===== src/rtl/mem_access_seq.sv =====
// Memory access sequencer: runs one load/store request (optionally through an
// indirect pointer read) against a handshaked memory, with per-access timeout.
module mem_access_seq #(
  parameter int WIDTH   = 16,
  parameter int TIMEOUT = 255
) (
  input  logic               clk,
  input  logic               rst,
  input  logic               req_valid,
  output logic               req_ready,
  input  logic [2:0]         req_op,
  input  logic [WIDTH-1:0]   req_addr,
  input  logic [WIDTH-1:0]   req_wdata,
  output logic               mem_read,
  output logic               mem_write,
  output logic [WIDTH-1:0]   mem_addr,
  output logic [WIDTH-1:0]   mem_wdata,
  output logic [WIDTH/8-1:0] mem_byte_en,
  input  logic [WIDTH-1:0]   mem_rdata,
  input  logic               mem_resp,
  output logic               rsp_valid,
  output logic [WIDTH-1:0]   rsp_data,
  output logic               rsp_err,
  output logic               busy
);

  localparam int NB = WIDTH / 8;
  localparam int LB = $clog2(NB);
  localparam int CW = $clog2(TIMEOUT + 2);

  localparam logic [2:0] OP_LDR = 3'b000;
  localparam logic [2:0] OP_LDB = 3'b001;
  localparam logic [2:0] OP_LDI = 3'b010;
  localparam logic [2:0] OP_STR = 3'b011;
  localparam logic [2:0] OP_STB = 3'b100;
  localparam logic [2:0] OP_STI = 3'b101;

  typedef enum logic [1:0] {IDLE, PTR, ACC, RESP} state_t;

  state_t           state_q, state_d;
  logic [2:0]       op_q, op_d;
  logic [WIDTH-1:0] addr_q, addr_d;
  logic [WIDTH-1:0] wdata_q, wdata_d;
  logic [WIDTH-1:0] data_q, data_d;
  logic             err_q, err_d;
  logic [CW-1:0]    cnt_q, cnt_d;

  logic             is_load, is_byte, expire;
  logic [LB-1:0]    lane_k;
  logic [WIDTH-1:0] addr_aligned, rdata_shifted;

  assign is_load       = (op_q == OP_LDR) || (op_q == OP_LDB) || (op_q == OP_LDI);
  assign is_byte       = (op_q == OP_LDB) || (op_q == OP_STB);
  assign lane_k        = addr_q[LB-1:0];
  assign addr_aligned  = {addr_q[WIDTH-1:LB], {LB{1'b0}}};
  assign rdata_shifted = mem_rdata >> {lane_k, 3'b000};
  // The counter holds cycles already waited, so hitting TIMEOUT-1 here means
  // this is the TIMEOUT-th strobe cycle without a response.
  assign expire        = (TIMEOUT > 0) && (cnt_q == CW'(TIMEOUT - 1));

  always_ff @(posedge clk or posedge rst) begin
    if (rst) begin
      state_q <= IDLE;
      op_q    <= '0;
      addr_q  <= '0;
      wdata_q <= '0;
      data_q  <= '0;
      err_q   <= 1'b0;
      cnt_q   <= '0;
    end else begin
      state_q <= state_d;
      op_q    <= op_d;
      addr_q  <= addr_d;
      wdata_q <= wdata_d;
      data_q  <= data_d;
      err_q   <= err_d;
      cnt_q   <= cnt_d;
    end
  end

  always_comb begin
    state_d = state_q;
    op_d    = op_q;
    addr_d  = addr_q;
    wdata_d = wdata_q;
    data_d  = data_q;
    err_d   = err_q;
    cnt_d   = cnt_q;
    case (state_q)
      IDLE: begin
        if (req_valid) begin
          op_d    = req_op;
          addr_d  = req_addr;
          wdata_d = req_wdata;
          data_d  = '0;
          err_d   = 1'b0;
          cnt_d   = '0;
          case (req_op)
            OP_LDI, OP_STI:                 state_d = PTR;
            OP_LDR, OP_LDB, OP_STR, OP_STB: state_d = ACC;
            default: begin
              state_d = RESP;
              err_d   = 1'b1;
            end
          endcase
        end
      end
      PTR: begin
        if (mem_resp) begin
          addr_d  = mem_rdata;
          cnt_d   = '0;
          state_d = ACC;
        end else if (expire) begin
          err_d   = 1'b1;
          state_d = RESP;
        end else begin
          cnt_d = cnt_q + 1'b1;
        end
      end
      ACC: begin
        if (mem_resp) begin
          state_d = RESP;
          if (!is_load)     data_d = '0;
          else if (is_byte) data_d = WIDTH'(rdata_shifted[7:0]);
          else              data_d = mem_rdata;
        end else if (expire) begin
          err_d   = 1'b1;
          data_d  = '0;
          state_d = RESP;
        end else begin
          cnt_d = cnt_q + 1'b1;
        end
      end
      RESP:    state_d = IDLE;
      default: state_d = IDLE;
    endcase
  end

  always_comb begin
    req_ready   = (state_q == IDLE);
    busy        = (state_q != IDLE);
    rsp_valid   = (state_q == RESP);
    rsp_data    = (state_q == RESP) ? data_q : '0;
    rsp_err     = (state_q == RESP) ? err_q : 1'b0;
    mem_read    = 1'b0;
    mem_write   = 1'b0;
    mem_addr    = '0;
    mem_wdata   = '0;
    mem_byte_en = '0;
    if (state_q == PTR) begin
      mem_read    = 1'b1;
      mem_addr    = addr_aligned;
      mem_byte_en = {NB{1'b1}};
    end else if (state_q == ACC) begin
      mem_read  = is_load;
      mem_write = !is_load;
      if (is_byte) begin
        mem_addr    = addr_q;
        mem_byte_en = NB'(1) << lane_k;
        if (!is_load) mem_wdata = {NB{wdata_q[7:0]}};
      end else begin
        mem_addr    = addr_aligned;
        mem_byte_en = {NB{1'b1}};
        if (!is_load) mem_wdata = wdata_q;
      end
    end
  end

endmodule

===== config.mk =====
export PLATFORM = ihp-sg13g2
export DESIGN_NAME = mem_access_seq
export DESIGN_NICKNAME = d
export VERILOG_FILES = /design/src/rtl/mem_access_seq.sv
export SDC_FILE = /design/constraint.sdc
export NUM_CORES = 1
export LEC_CHECK = 0
export BUFFER_PORTS_ARGS = -buffer_cell sg13g2_buf_2
export CAP_MARGIN = 20
export CORE_ASPECT_RATIO = 0.5
export CORE_MARGIN = 18
export CORE_UTILIZATION = 58
export DETAILED_ROUTE_END_ITERATION = 6
export PLACE_DENSITY = 0.92
export SYNTH_ARGS = -nofsm -noshare
export SYNTH_HDL_FRONTEND = slang
export SYNTH_SLANG_ARGS = --single-unit

===== constraint.sdc =====
create_clock -name clk -period 3.84 [get_ports clk]
set_input_delay 0.768 -clock clk [delete_from_list [all_inputs] [get_ports clk]]
set_output_delay 0.768 -clock clk [all_outputs]
set_load 0.005 [all_outputs]

===== ihp-sg13g2_excerpts/config.mk =====
# Some lines of ihp-sg13g2/config.mk
# A value set with ?= is a default, which the design's own settings replace.
export DONT_USE_CELLS += \
sg13g2_lgcp_1 \
sg13g2_sighold \
sg13g2_slgcp_1 \
sg13g2_dfrbp_2
export IO_PLACER_V ?= Metal2
export IO_PLACER_H ?= Metal3
export CORE_MARGIN ?= 17.5
export PLACE_DENSITY ?= 0.65
export MIN_ROUTING_LAYER    ?= Metal2
export MAX_ROUTING_LAYER    ?= Metal5

===== ihp-sg13g2_excerpts/tech.lef =====
# Some lines of ihp-sg13g2/lef/sg13g2_tech.lef
LAYER Metal2
  TYPE ROUTING ;
  DIRECTION VERTICAL ;
  PITCH 0.48 ;
  WIDTH 0.20 ;
END Metal2
LAYER Metal3
  TYPE ROUTING ;
  DIRECTION HORIZONTAL ;
  PITCH 0.42 ;
  WIDTH 0.20 ;
END Metal3
LAYER Metal4
  TYPE ROUTING ;
  DIRECTION VERTICAL ;
  PITCH 0.48 ;
  WIDTH 0.20 ;
END Metal4
LAYER Metal5
  TYPE ROUTING ;
  DIRECTION HORIZONTAL ;
  PITCH 0.42 ;
  WIDTH 0.20 ;
END Metal5
# Some lines of ihp-sg13g2/lef/sg13g2_stdcell.lef
SITE CoreSite
  CLASS CORE ;
  SIZE 0.48 BY 3.78 ;
END CoreSite

===== ihp-sg13g2_excerpts/setRC.tcl =====
# Some lines of ihp-sg13g2/setRC.tcl
# kohm/um and pF/um, for estimates until the routed wires are extracted.
set_layer_rc -layer Metal2 -resistance 2.53519E-03 -capacitance 1.69121E-04
set_layer_rc -layer Metal3 -resistance 1.54329E-03 -capacitance 1.82832E-04
set_layer_rc -layer Metal4 -resistance 6.31424E-04 -capacitance 1.66454E-04
set_layer_rc -layer Metal5 -resistance 6.84051E-04 -capacitance 8.57431E-05
set_wire_rc -signal -resistance 2.07259E-03 -capacitance 1.73072E-04
set_wire_rc -clock -resistance 2.48603E-03 -capacitance 1.44812E-04

===== ihp-sg13g2_excerpts/cells.lib =====
/* Parts of the Liberty data used for synthesis and timing (excerpt, values as in the source).
   Cells: for some kinds of gate, the type with the most instances after synthesis (run 1). It also
   covers part of the worst setup path after synthesis (run 1). Delay tables are given for some arcs
   of that path. The other tables are samples, cut to their first index points. Other cells,
   attributes and tables are omitted. */
/* ihp-sg13g2/lib/sg13g2_stdcell_typ_1p20V_25C.lib */
library (sg13g2_stdcell_typ_1p20V_25C) {
  delay_model : table_lookup;
  capacitive_load_unit (1,pf);
  leakage_power_unit : "1pW";
  time_unit : "1ns";
  voltage_unit : "1V";
  input_threshold_pct_fall : 50;
  input_threshold_pct_rise : 50;
  nom_temperature : 25;
  nom_voltage : 1.2;
  output_threshold_pct_fall : 50;
  output_threshold_pct_rise : 50;
  slew_lower_threshold_pct_fall : 20;
  slew_lower_threshold_pct_rise : 20;
  slew_upper_threshold_pct_fall : 80;
  slew_upper_threshold_pct_rise : 80;
  operating_conditions (sg13g2_stdcell_typ_1p20V_25C) {
    process : 1;
    temperature : 25;
    voltage : 1.2;
  }
  power_lut_template (POWER_7x7ds1) {
    variable_1 : input_transition_time;
    variable_2 : total_output_net_capacitance;
  }
  lu_table_template (TIMING_DELAY_7x7ds1) {
    variable_1 : input_net_transition;
    variable_2 : total_output_net_capacitance;
  }
  power_lut_template (passive_POWER_7x1ds1) {
    variable_1 : input_transition_time;
  }
  cell (sg13g2_dfrbpq_1) {
    area : 48.9888;
    cell_leakage_power : 510.516;
    pin (Q) {
      direction : "output";
      function : "IQ";
      timing () {
        related_pin : "CLK";
        timing_sense : non_unate;
        timing_type : rising_edge;
        cell_rise (TIMING_DELAY_7x7ds1) {
          index_1 ("0.0186, 0.0966, 0.174, 0.3294, 0.6408, 1.263, 2.5074");
          index_2 ("0.001, 0.0234, 0.039, 0.0648, 0.108, 0.18, 0.3");
          values ( \
            "0.156312, 0.221556, 0.264872, 0.336742, 0.456284, 0.655461, 0.98727", \
            "0.193883, 0.259702, 0.303134, 0.374646, 0.494267, 0.693571, 1.02603", \
            "0.219552, 0.28525, 0.328671, 0.400172, 0.519756, 0.718981, 1.05283", \
            "0.258003, 0.323679, 0.367198, 0.438686, 0.558207, 0.75734, 1.0894", \
            "0.313349, 0.378983, 0.422406, 0.494019, 0.613563, 0.812697, 1.14462", \
            "0.389671, 0.455303, 0.498808, 0.570266, 0.689911, 0.889149, 1.22102", \
            "0.492522, 0.55849, 0.601935, 0.673454, 0.793027, 0.992345, 1.32417" \
          );
        }
      }
    }
    pin (CLK) {
      direction : "input";
      capacitance : 0.00276968;
      rise_capacitance : 0.00296935;
      fall_capacitance : 0.00253673;
      internal_power () {
        rise_power (passive_POWER_7x1ds1) {
          index_1 ("0.0186, 0.0966, 0.174");
          values ( \
            "0.0110468, 0.0106605, 0.0106869" \
          );
        }
      }
    }
    pin (D) {
      direction : "input";
      capacitance : 0.00141962;
      rise_capacitance : 0.00140953;
      fall_capacitance : 0.00142972;
    }
    pin (RESET_B) {
      direction : "input";
      capacitance : 0.00508666;
      rise_capacitance : 0.00509659;
      fall_capacitance : 0.00507838;
    }
    ff (IQ,IQN) {
      clear : "RESET_B'";
      clocked_on : "CLK";
      next_state : "D";
    }
  }
  cell (sg13g2_inv_1) {
    area : 5.4432;
    cell_leakage_power : 63.0032;
    pin (Y) {
      direction : "output";
      function : "!(A)";
      timing () {
        related_pin : "A";
        timing_sense : negative_unate;
        timing_type : combinational;
        cell_fall (TIMING_DELAY_7x7ds1) {
          index_1 ("0.0186, 0.0966, 0.174, 0.3294, 0.6408, 1.263, 2.5074");
          index_2 ("0.001, 0.0234, 0.039, 0.0648, 0.108, 0.18, 0.3");
          values ( \
            "0.0198838, 0.0721482, 0.106608, 0.163526, 0.258838, 0.417664, 0.68239", \
            "0.0396842, 0.11785, 0.155482, 0.21366, 0.309006, 0.467732, 0.732414", \
            "0.0504068, 0.151895, 0.196172, 0.259858, 0.357974, 0.517016, 0.781368", \
            "0.0639681, 0.20284, 0.259958, 0.33725, 0.447722, 0.613551, 0.87889", \
            "0.0825663, 0.278092, 0.355484, 0.457674, 0.59548, 0.788178, 1.07181", \
            "0.10692, 0.382434, 0.493138, 0.633677, 0.820791, 1.06594, 1.40599", \
            "0.138582, 0.518518, 0.678865, 0.883179, 1.1421, 1.4823, 1.92415" \
          );
        }
      }
    }
    pin (A) {
      direction : "input";
      capacitance : 0.00286745;
      rise_capacitance : 0.0029192;
      fall_capacitance : 0.00281571;
    }
  }
  cell (sg13g2_mux2_1) {
    area : 18.144;
    cell_leakage_power : 246.339;
    pin (X) {
      direction : "output";
      function : "(!S*A0)+(S*A1)";
      internal_power () {
        related_pin : "S";
        rise_power (POWER_7x7ds1) {
          index_1 ("0.0186, 0.0966, 0.174");
          index_2 ("0.001, 0.0234");
          values ( \
            "0.00907677, 0.00945737", \
            "0.00898543, 0.00934673", \
            "0.00895423, 0.00924473" \
          );
        }
      }
    }
    pin (A0) {
      direction : "input";
      capacitance : 0.00278055;
      rise_capacitance : 0.00282301;
      fall_capacitance : 0.00273808;
    }
    pin (A1) {
      direction : "input";
      capacitance : 0.00288461;
      rise_capacitance : 0.0029269;
      fall_capacitance : 0.00284232;
    }
    pin (S) {
      direction : "input";
      capacitance : 0.00505031;
      rise_capacitance : 0.00509659;
      fall_capacitance : 0.00500403;
    }
  }
  cell (sg13g2_o21ai_1) {
    area : 9.072;
    cell_leakage_power : 126.64;
    pin (Y) {
      direction : "output";
      function : "!((A1+A2)*B1)";
    }
    pin (A1) {
      direction : "input";
      capacitance : 0.00337155;
      rise_capacitance : 0.00346418;
      fall_capacitance : 0.00327892;
    }
    pin (A2) {
      direction : "input";
      capacitance : 0.0033406;
      rise_capacitance : 0.00352754;
      fall_capacitance : 0.00315366;
    }
    pin (B1) {
      direction : "input";
      capacitance : 0.00320963;
      rise_capacitance : 0.00329962;
      fall_capacitance : 0.00311964;
    }
  }
}

# --- Cells and area after synthesis (run 1), for the excerpt's cell types ---
synth_cells_by_type:
  columns: ["lib_cell", "n", "area_um2"]
  rows:
  - ["dfrbpq_1", 63, 3086.3]
  - ["o21ai_1", 48, 435.5]
  - ["mux2_1", 45, 816.5]
  - ["inv_1", 32, 174.2]
  - ["other types (31)", 198, 2075.3]
  - ["total", 386, 6587.7]

# --- Slew, load and delay along the worst setup path after synthesis (run 1) ---
# OpenSTA, ideal clock, no wires.
synth_launch:
  path_type: "register to output"
  launch_clock_arrival_ns: 0.0000
synth_path_arcs:
  columns: ["lib_cell", "pins", "edges", "input_transition_ns", "fanout", "load_cap_pF", "arc_delay_ns"]
  rows:
  - ["dfrbpq_1", "CLK to Q", "rise to rise", 0.0000, 6, 0.0250, 0.2170]
  - ["buf_4", "A to X", "rise to rise", 0.1097, 10, 0.0294, 0.1412]
  - ["inv_1", "A to Y", "rise to fall", 0.0492, 2, 0.0053, 0.0397]
  - ["buf_1", "A to X", "fall to fall", 0.0285, 10, 0.0300, 0.1270]
  - ["buf_1", "A to X", "fall to fall", 0.0996, 10, 0.0305, 0.1589]
  - ["nor3_1", "A to Y", "fall to rise", 0.1015, 1, 0.0050, 0.1392]
synth_path_end:
  arrival_time_ns: 0.8230
  required_ns: 3.0720
  path_slack_ns: 2.2490

==> impl_metrics.py, run 1 <==
metrics = {
    "layout": {
        "fillCellCount": 437,
        "diodes": 0,
        "syn_to_final_growth_pct": 25.9,
        "finalCoreUtilization": 0.769,
        "seq_area_sq_um": 3090,
        "nNetsFinal": 584,
        "drive_gt1_frac": 0.278,
        "multi_input_area_sq_um": 3000,
    },
    "place": {
        "port_buffers": 110,
        "gp_congestion": 0.458,
        "dp_hpwl_microns": 11600,
    },
    "detailed_routing": {
        "drt-total-wl_microns": 15600,
        "vias": 3408,
        "antenna_left": 0,
        "wl_metal3_microns": 6120,
        "drtIter0Drc": 300,
        "vias_per_cell": 6.45,
        "metal2Wirelength_microns": 8560,
        "avgRoutedWirePerCell_microns": 29.6,
        "metal4_length_microns": 897,
        "drc": 0,
        "dr.pass1.iters": 4,
    },
    "global_route": {
        "grt_pass1_vias": 3372,
        "grt_max_degree": 17,
        "grt_pass1_wl_microns": 23700,
        "grt_antenna_before_repair": 0,
        "track_usage": 0.101,
        "globalRouteOverflowTotal": 0,
    },
    "setup_path": {
        "cp_data_required_time_ns": 3.07,
        "critical_path_class": "reg2out",
        "end_kind": "primary output",
        "r2r_cells": 6,
        "start_kind": "flip-flop",
        "arrival_ns": 1.51,
        "cp_max_fo": 8,
    },
    "synthesis": {
        "synth_area_sq_um": 6590,
        "synthCells": 386,
        "synth_nets": 441,
        "yosysWarningCount": 1,
        "ys_ff_latch": 63,
        "synth_cell_type_count": 35,
        "ys_seq_area_frac": 0.468,
        "syn_avg_cell_area_sq_um": 17.1,
        "yosys_most_used_dff": "dfrbpq_1",
    },
    "power": {
        "vdd_ir_drop_max_mv": 6.44,
        "leakage_nw": 229,
        "powerDensity_nw_per_um2": 411,
    },
    "floorplan": {
        "rows": 19,
        "initial_core_util": 0.611,
        "pin_count": 111,
        "die_h_microns": 111,
        "die_x_microns": 187,
        "dieArea_sq_um": 20800,
        "n_tap_cell": 0,
        "coreArea_sq_um": 10800,
    },
    "cts": {
        "holdBufCountCts": 0,
        "cts-root-buf": "buf_8",
        "cts.path.max_buffers": 2,
        "ctsHtreeMaxLevel": 4,
        "cts_buffers": 17,
        "ctsResizeCount": 0,
        "postCtsSetupBuffers": 0,
        "clk_pin_slew_ns": 0.03,
        "clock_latency_ns": 0.29,
        "cts_tree": "built",
        "clkSinkCount": 63,
    },
    "timing": {
        "fin_crit_sh": 0.592,
        "slew_headroom": 0.822,
        "fmax_mhz": 440,
        "clock_skew_ns": 0.00953,
        "slew_violations": 0,
        "worstMarginPinSlew_ns": 0.446,
        "hold_violations": 0,
        "setup_viol_count_final": 0,
        "rsz0062_at_grt": "false",
        "final.setup.tns_ns": 0,
        "post-route-min-period_ns": 2.28,
        "drv_fanout": 1,
    },
    "outcome": {
        "status": "complete, but fails checks",
        "failed_checks": "fanout limit",
    },
    "worst_hold_path": {
        "worstHoldPathCells": 2,
        "hp-class": "reg2reg",
    },
    "flow_run": {
        "drv_cap": 0,
    },
}
## synthesized netlist by cell type (2+ instances only)
cell / instances / area [sq um]
dfrbpq_1: 63 / 3090
o21ai_1: 48 / 435
mux2_1: 45 / 816
inv_1: 32 / 174
and2_1: 29 / 263
nand2_1: 22 / 160
nor3_1: 22 / 200
nor2_1: 21 / 152
buf_1: 11 / 79.8
a22oi_1: 9 / 97.6
nand4_1: 9 / 98.0
a21oi_2: 8 / 116
and3_1: 8 / 102
buf_8: 7 / 165
xor2_1: 6 / 87.1
a21o_1: 5 / 63.5
nand3_1: 5 / 45.4
a21oi_1: 4 / 36.3
buf_4: 4 / 58.1
nand2b_1: 4 / 36.3
nand2_2: 3 / 32.7
nor4_2: 3 / 65.3
a221oi_1: 2 / 29.0
buf_2: 2 / 18.1
nor2_2: 2 / 21.8
or3_1: 2 / 25.4
or4_1: 2 / 29.0
## worst max-delay path, cell delays in order (launching register included)
cell	delay [ns]
dfrbpq_1	0.18
buf_1	0.18
inv_1	0.19
buf_1	0.20
buf_1	0.18
nor3_1	0.18
buf_2	0.12
## registers in the layout (all words and copies together), names as in the netlist
name and cells:
addr_q 16, data_q 16, wdata_q 16, cnt_q 9, op_q 3, state_q 2
err_q 1
## final timing paths
kind	start	to	slack [ns]
setup / recovery	state_q[0]$_DFFE_PP0P_	rsp_data[3]	1.56
hold / removal	data_q[11]$_DFFE_PP0P_	data_q[11]$_DFFE_PP0P_	0.31
setup reg to reg	state_q[0]$_DFFE_PP0P_	addr_q[13]$_DFFE_PP0P_	2.07
hold reg to reg	data_q[11]$_DFFE_PP0P_	data_q[11]$_DFFE_PP0P_	0.31
max in group asynchronous	rst	addr_q[3]$_DFFE_PP0P_	2.23
min in group asynchronous	rst	wdata_q[13]$_DFFE_PP0P_	0.78
## metal layers
| metal | up-vias | GRT usage | share of wire |
|---|---|---|---|
| Metal1 | 1665 | - | - |
| Metal2 | 1563 | 0.271 | 0.55 |
| Metal3 | 178 | 0.143 | 0.39 |
| Metal4 | 2 | 0.00608 | 0.057 |
| Metal5 | - | 0 | 0.0015 |
## cells in the final DEF, fill, tap and decap left out, drive strengths merged
cell,synthesis,routed
mux2,45,45
nor4,4,4
a21oi,12,12
or2,1,1
buf,24,165
nor3,23,23
nand4,9,9
dfrbpq,63,63
nor2,23,23
xor2,6,6
a22oi,9,9
and3,8,8
a21o,5,5
nand2b,5,5
nor2b,2,2
o21ai,48,48
inv,33,34
and4,1,1
or4,2,2
nand2,25,25
a221oi,2,2
and2,29,29
or3,2,2
nand3,5,5
## layout make-up
cell class | count | share of cell area
repair buffers | 148 | 0.154
clock inverters | 1 | 0.000656
multi-input cells | 266 | 0.362
clock buffers | 17 | 0.0903
flip-flops and latches | 63 | 0.372
inverters | 33 | 0.0219
## through the flow
step                worst slack (ns)  power (mW)  area (sq um)  hold slack (ns)  std cells
floorplan                       1.76        2.18          6590            0.279        386
global placement                1.80        2.47          7540            0.295        510
detailed placement              1.72        2.51          7540            0.296        510
CTS                             1.58        3.41          8300            0.308        528
global route                    1.44        3.57          8300            0.327        528
finish                          1.56        3.41          8300            0.307        528
## report_power, final
group / internal, mW / switching (mW)
sequential: 1.30 / 0.127
clock: 0.622 / 0.233
combinational: 0.521 / 0.603
## logic make-up after synthesis
logic type	after synthesis	synth area share
AO/OA/AOI/OAI	76	0.118
multiplexers	45	0.124
XOR/XNOR	6	0.0132
AND/OR/NAND/NOR	139	0.200
buffers and inverters	57	0.0763
flip-flops	63	0.468
(Power assumes the default switching activity.)
==> inputs of run 2 (changes only) <==
--- a/config.mk
+++ b/config.mk
@@ -9,9 +9,9 @@
 export CAP_MARGIN = 20
 export CORE_ASPECT_RATIO = 0.5
 export CORE_MARGIN = 18
-export CORE_UTILIZATION = 58
+export CORE_UTILIZATION = 54
 export DETAILED_ROUTE_END_ITERATION = 6
-export PLACE_DENSITY = 0.92
+export PLACE_DENSITY = 0.87
 export SYNTH_ARGS = -nofsm -noshare
 export SYNTH_HDL_FRONTEND = slang
 export SYNTH_SLANG_ARGS = --single-unit
==> constraint.sdc (replaced) <==
create_clock -name clk -period 2.35 [get_ports clk]
set_input_delay 0.47 -clock clk [delete_from_list [all_inputs] [get_ports clk]]
set_output_delay 0.47 -clock clk [all_outputs]
set_load 0.005 [all_outputs]
==> run 2 against run 1 <==
The flow still finishes with violations (fanout limit); clock power is 61% higher; critical path depth is 1 lower; flip-flop and latch count unchanged; wire length fell by 7.9%; global-route usage is 1.2 points lower; largest cell class unchanged; highest routed layer unchanged.
==> impl_metrics.py, run 2 (synthesis gave the netlist of run 1 again) <==
metrics = {
    "timing": {
        "fmax_mhz": 514,
        "hold_violations": 0,
        "clock_skew_ns": 0.00475,
        "slew_violations": 0,
        "setup_viol_count_final": 0,
        "slew_headroom": 0.810,
        "post-route-min-period_ns": 1.94,
        "drv_fanout": 1,
        "worstMarginPinSlew_ns": 0.475,
        "rsz0062_at_grt": "false",
        "final.setup.tns_ns": 0,
        "fin_crit_sh": 0.827,
        "setup_slack_ns": 0.406,
    },
    "worst_hold_path": {
        "hp-class": "reg2reg",
        "holdPathEnd": "data_q[7]$_DFFE_PP0P_",
        "min-delay-start": "data_q[7]$_DFFE_PP0P_",
        "worstHoldPathCells": 2,
    },
    "outcome": {
        "status": "complete, but fails checks",
        "failed_checks": "fanout limit",
    },
    "floorplan": {
        "initial_core_util": 0.560,
        "pin_count": 111,
        "coreArea_sq_um": 11800,
        "die_x_microns": 192,
        "n_tap_cell": 0,
        "dieArea_sq_um": 21900,
        "rows": 20,
        "die_h_microns": 114,
    },
    "setup_path": {
        "crit_slowest_cell": "o21ai_1",
        "cpPeakStageDelay_ns": 0.40,
        "cp_data_required_time_ns": 1.88,
        "r2r_cells": 4,
        "crit_path_cell_trace": "inv_1, o21ai_1, a22oi_1, nor2_1, buf_2",
        "arrival_ns": 1.47,
        "worst-path-stages": 5,
        "critical_path_class": "reg2out",
        "r2r_start": "state_q[0]$_DFFE_PP0P_",
        "path_delay_family": "compound AO/OA/AOI/OAI gates",
        "reg2reg_slack_ns": 0.78,
        "end_kind": "primary output",
        "crit-reg2reg-capture": "addr_q[1]$_DFFE_PP0P_",
        "cp_max_fo": 8,
        "crit_buf_inv": 2,
        "start_kind": "flip-flop",
    },
    "place": {
        "dp_hpwl_microns": 11400,
        "gp_congestion": 0.469,
        "dpl_cell_area_sq_um": 7540,
        "port_buffers": 110,
        "post-place-ws_ns": 0.804,
    },
    "cts": {
        "ctsHtreeMaxLevel": 4,
        "clkSinkCount": 63,
        "cts-root-buf": "buf_8",
        "clk_pin_slew_ns": 0.03,
        "holdBufCountCts": 0,
        "ctsResizeCount": 0,
        "cts_buffers": 17,
        "clock_latency_ns": 0.29,
        "cts_tree": "built",
        "postCtsSetupBuffers": 0,
        "cts.path.max_buffers": 2,
    },
    "detailed_routing": {
        "drc": 0,
        "metal2Wirelength_microns": 8160,
        "wl_metal3_microns": 5570,
        "vias": 3228,
        "drt-total-wl_microns": 14400,
        "vias_per_cell": 6.11,
        "avgRoutedWirePerCell_microns": 27.2,
        "drtIter0Drc": 237,
        "metal4_length_microns": 601,
        "antenna_left": 0,
        "dr.pass1.iters": 4,
    },
    "layout": {
        "nNetsFinal": 584,
        "syn_to_final_growth_pct": 26.0,
        "finalCoreUtilization": 0.706,
        "drive_gt1_frac": 0.282,
        "diodes": 0,
        "fin_area_sq_um": 8300,
        "layout_commonest_cell": "buf_2",
        "fillCellCount": 534,
        "top_regs": "addr_q: 16 flops, data_q: 16 flops, wdata_q: 16 flops",
        "final_cell_mix": "112 x buf_2, 63 x dfrbpq_1, 48 x o21ai_1, 45 x mux2_1, 36 x buf_1",
    },
    "power": {
        "powerDensity_nw_per_um2": 663,
        "leakage_nw": 283,
        "vdd_ir_drop_max_mv": 4.37,
    },
    "global_route": {
        "grt_pass1_vias": 3236,
        "globalRouteOverflowTotal": 0,
        "grt_antenna_before_repair": 0,
        "grt_pass1_wl_microns": 22100,
        "track_usage": 0.0892,
        "grt_max_degree": 17,
    },
    "flow_run": {
        "drv_cap": 0,
    },
}
==> run 2: changes by cell type in the layout (fill, tap and decap cells not counted) <==
cell / delta
buf_1: -2
buf_2: +2
==> run 2: final cells by class <==
cell class	instances	area, sq um	area share
Sequential cell	63	3090	0.372
Multi-Input combinational cell	266	3000	0.361
Timing Repair Buffer	148	1280	0.154
Clock buffer	17	749	0.0903
Inverter	33	181	0.0219
Clock inverter	1	5.44	0.000656
==> run 2: routing by layer <==
metal   vias to the layer above  track usage  part of all wire
Metal4                        4     0.000214             0.042
Metal5                        -            0            0.0019
Metal1                     1669            -                 -
Metal2                     1436        0.250              0.57
Metal3                      119        0.124              0.39
==> run 2: how the worst max path moves through the flow <==
stage	startpoint	end	slack (ns)
2_1_floorplan	rst	addr_q[0]$_DFFE_PP0P_	0.57
3_3_place_gp	state_q[0]$_DFFE_PP0P_	rsp_data[10]	0.84
3_5_place_dp	mem_resp	addr_q[1]$_DFFE_PP0P_	0.80
4_1_cts	op_q[2]$_DFFE_PP0P_	mem_wdata[11]	0.43
5_1_grt	op_q[2]$_DFFE_PP0P_	mem_wdata[11]	0.31
6_report	op_q[2]$_DFFE_PP0P_	mem_wdata[11]	0.41
==> run 2: per-stage QoR <==
| stage | std cells | hold WS, ns | power, mW |
|---|---|---|---|
| 2_1_floorplan | 386 | 0.279 | 3.56 |
| 3_3_place_gp | 510 | 0.295 | 4.05 |
| 3_5_place_dp | 510 | 0.298 | 4.11 |
| 4_1_cts | 528 | 0.312 | 5.52 |
| 5_1_grt | 528 | 0.326 | 5.80 |
| 6_report | 528 | 0.310 | 5.51 |
==> run 2: worst min-delay path, stage by stage (launching register included) <==
cell and delay [ns]:
dfrbpq_1 0.16, inv_1 0.04, o21ai_1 0.07
==> run 2: power by group <==
part,switching [mW],internal [mW]
registers,0.204,2.12
clock network,0.368,1.02
logic,0.940,0.853
total,1.51,3.99
==> inputs of run 3 (changes only) <==
==> constraint.sdc (replaced) <==
create_clock -name clk -period 1.88 [get_ports clk]
set_input_delay 0.376 -clock clk [delete_from_list [all_inputs] [get_ports clk]]
set_output_delay 0.376 -clock clk [all_outputs]
set_load 0.005 [all_outputs]
==> run 3 against run 2 <==
The run still ends with fanout limit unresolved; sequential share of layout area decreased by 0.27 points; cell count increased by 0.95%; via count grew 3.1%; non-clock buffer count increased by 5; largest cell class unchanged.
==> impl_metrics.py, run 3 (synthesis gave the netlist of run 1 again) <==
metrics = {
    "outcome": {
        "status": "complete, but fails checks",
        "failed_checks": "fanout limit",
    },
    "floorplan": {
        "die_h_microns": 114,
        "n_tap_cell": 0,
        "pin_count": 111,
        "initial_core_util": 0.560,
        "die_x_microns": 192,
        "dieArea_sq_um": 21900,
        "coreArea_sq_um": 11800,
        "rows": 20,
    },
    "detailed_routing": {
        "vias_per_cell": 6.25,
        "metal4_length_microns": 703,
        "dr.pass1.iters": 4,
        "drtIter0Drc": 229,
        "drt-total-wl_microns": 15200,
        "metal2Wirelength_microns": 8420,
        "vias": 3329,
        "drc": 0,
        "antenna_left": 0,
        "wl_metal3_microns": 6020,
        "avgRoutedWirePerCell_microns": 28.5,
    },
    "place": {
        "dp_hpwl_microns": 11700,
        "port_buffers": 110,
        "gp_congestion": 0.456,
    },
    "setup_path": {
        "critPathLaunch": "state_q[0]$_DFFE_PP0P_",
        "end_kind": "primary output",
        "r2r_cells": 5,
        "crit_slowest_cell": "dfrbpq_1",
        "r2r_start": "state_q[1]$_DFFE_PP0P_",
        "crit_path_cell_trace": "buf_2, inv_1, buf_2, buf_2, nor3_1, buf_2",
        "cpPeakStageDelay_ns": 0.27,
        "path_delay_family": "buffers and inverters",
        "critical_path_class": "reg2out",
        "crit_buf_inv": 5,
        "worst-path-stages": 6,
        "crit-reg2reg-capture": "data_q[15]$_DFFE_PP0P_",
        "start_kind": "flip-flop",
        "reg2reg_slack_ns": 0.37,
        "crit_end": "rsp_data[3]",
        "path_common_cell": "buf_2",
        "cp_max_fo": 8,
        "cp_data_required_time_ns": 1.50,
        "arrival_ns": 1.38,
    },
    "timing": {
        "fmax_mhz": 568,
        "setup_viol_count_final": 0,
        "fin_crit_sh": 0.937,
        "clock_skew_ns": 0.00653,
        "slew_headroom": 0.814,
        "final.setup.tns_ns": 0,
        "rsz0062_at_grt": "false",
        "drv_fanout": 1,
        "worstMarginPinSlew_ns": 0.465,
        "post-route-min-period_ns": 1.76,
        "slew_violations": 0,
        "hold_violations": 0,
    },
    "layout": {
        "nNetsFinal": 589,
        "final_cell_mix": "116 x buf_2, 63 x dfrbpq_1, 48 x o21ai_1, 45 x mux2_1, 36 x buf_1",
        "fillCellCount": 528,
        "layout_commonest_cell": "buf_2",
        "syn_to_final_growth_pct": 26.9,
        "diodes": 0,
        "drive_gt1_frac": 0.289,
        "seq_area_sq_um": 3090,
        "top_regs": "addr_q: 16 flops, data_q: 16 flops, wdata_q: 16 flops",
        "multi_input_area_sq_um": 3000,
    },
    "global_route": {
        "globalRouteOverflowTotal": 0,
        "grt_pass1_vias": 3299,
        "grt_pass1_wl_microns": 23000,
        "grt_max_degree": 17,
        "track_usage": 0.0947,
        "grt_antenna_before_repair": 0,
    },
    "power": {
        "p_int_mw": 5.04,
        "p_sw_mw": 1.96,
        "clockPowerShare": 0.252,
        "leakage_nw": 280,
        "p_seq_frac": 0.417,
        "p_sw_frac": 0.280,
        "powerDensity_nw_per_um2": 837,
        "pwr-share-comb": 0.332,
        "vdd_ir_drop_max_mv": 7.33,
        "fin_total_pwr_mw": 6.99,
    },
    "cts": {
        "holdBufCountCts": 0,
        "cts_buffers": 17,
        "clk_pin_slew_ns": 0.03,
        "cts_tree": "built",
        "clock_latency_ns": 0.29,
        "cts-root-buf": "buf_8",
        "clkSinkCount": 63,
        "ctsHtreeMaxLevel": 4,
        "cts.path.max_buffers": 2,
    },
    "worst_hold_path": {
        "worstHoldPathCells": 2,
        "hp-class": "in2reg",
    },
    "flow_run": {
        "drv_cap": 0,
    },
}
[run 3: changes by cell type in the layout (fill, tap and decap cells not counted)]
cell / change
buf_2: +4
buf_8: +1
[run 3: metrics by stage]
stage,instance area [sq um],worst slack [ns],util,hold WS [ns],cells
CTS,8330,0.0489,0.709,0.253,532
floorplan,6590,0.192,-,0.279,386
global placement,7580,0.415,0.644,0.295,514
global route,8360,0.0184,0.711,0.253,533
finish,8360,0.119,0.711,0.273,533
detailed placement,7580,0.320,0.644,0.299,514
[run 3: timing repair]
item                                    CTS  global route
pin swaps                                 0             1
gates resized for setup                   1             2
setup buffers                             0             1
endpoints found under the setup margin    1            11
[run 3: layer usage]
metal,vias to the layer above,track usage,share of wire
Metal5,-,0,0.0019
Metal3,134,0.136,0.40
Metal1,1675,-,-
Metal4,2,0.00235,0.046
Metal2,1518,0.257,0.56
[run 3: how the worst min path moves through the flow]
stage                                         end                   start  slack (ns)
after global placement     data_q[15]$_DFFE_PP0P_  data_q[15]$_DFFE_PP0P_        0.29
after detailed placement    data_q[9]$_DFFE_PP0P_   data_q[9]$_DFFE_PP0P_        0.30
after floorplan            data_q[10]$_DFFE_PP0P_  data_q[10]$_DFFE_PP0P_        0.28
final                     wdata_q[11]$_DFFE_PP0P_           req_wdata[11]        0.27
after global routing      wdata_q[11]$_DFFE_PP0P_           req_wdata[11]        0.25
after CTS                 wdata_q[11]$_DFFE_PP0P_           req_wdata[11]        0.25
[run 3: layout make-up]
type,instances,share of cell area
inverter,33,0.0217
clock buffer,17,0.0896
sequential,63,0.369
timing repair buffer,153,0.160
clock inverter,1,0.000651
multi-input combinational,266,0.359
[run 3: power by group through the flow]
stage	Clock (mW)	Combinational, mW	Sequential (mW)
detailed placement	0	2.23	2.92
global route	1.84	2.55	2.96
finish	1.76	2.32	2.91
global placement	0	2.18	2.90
floorplan	0	1.62	2.83
CTS	1.78	2.28	2.91
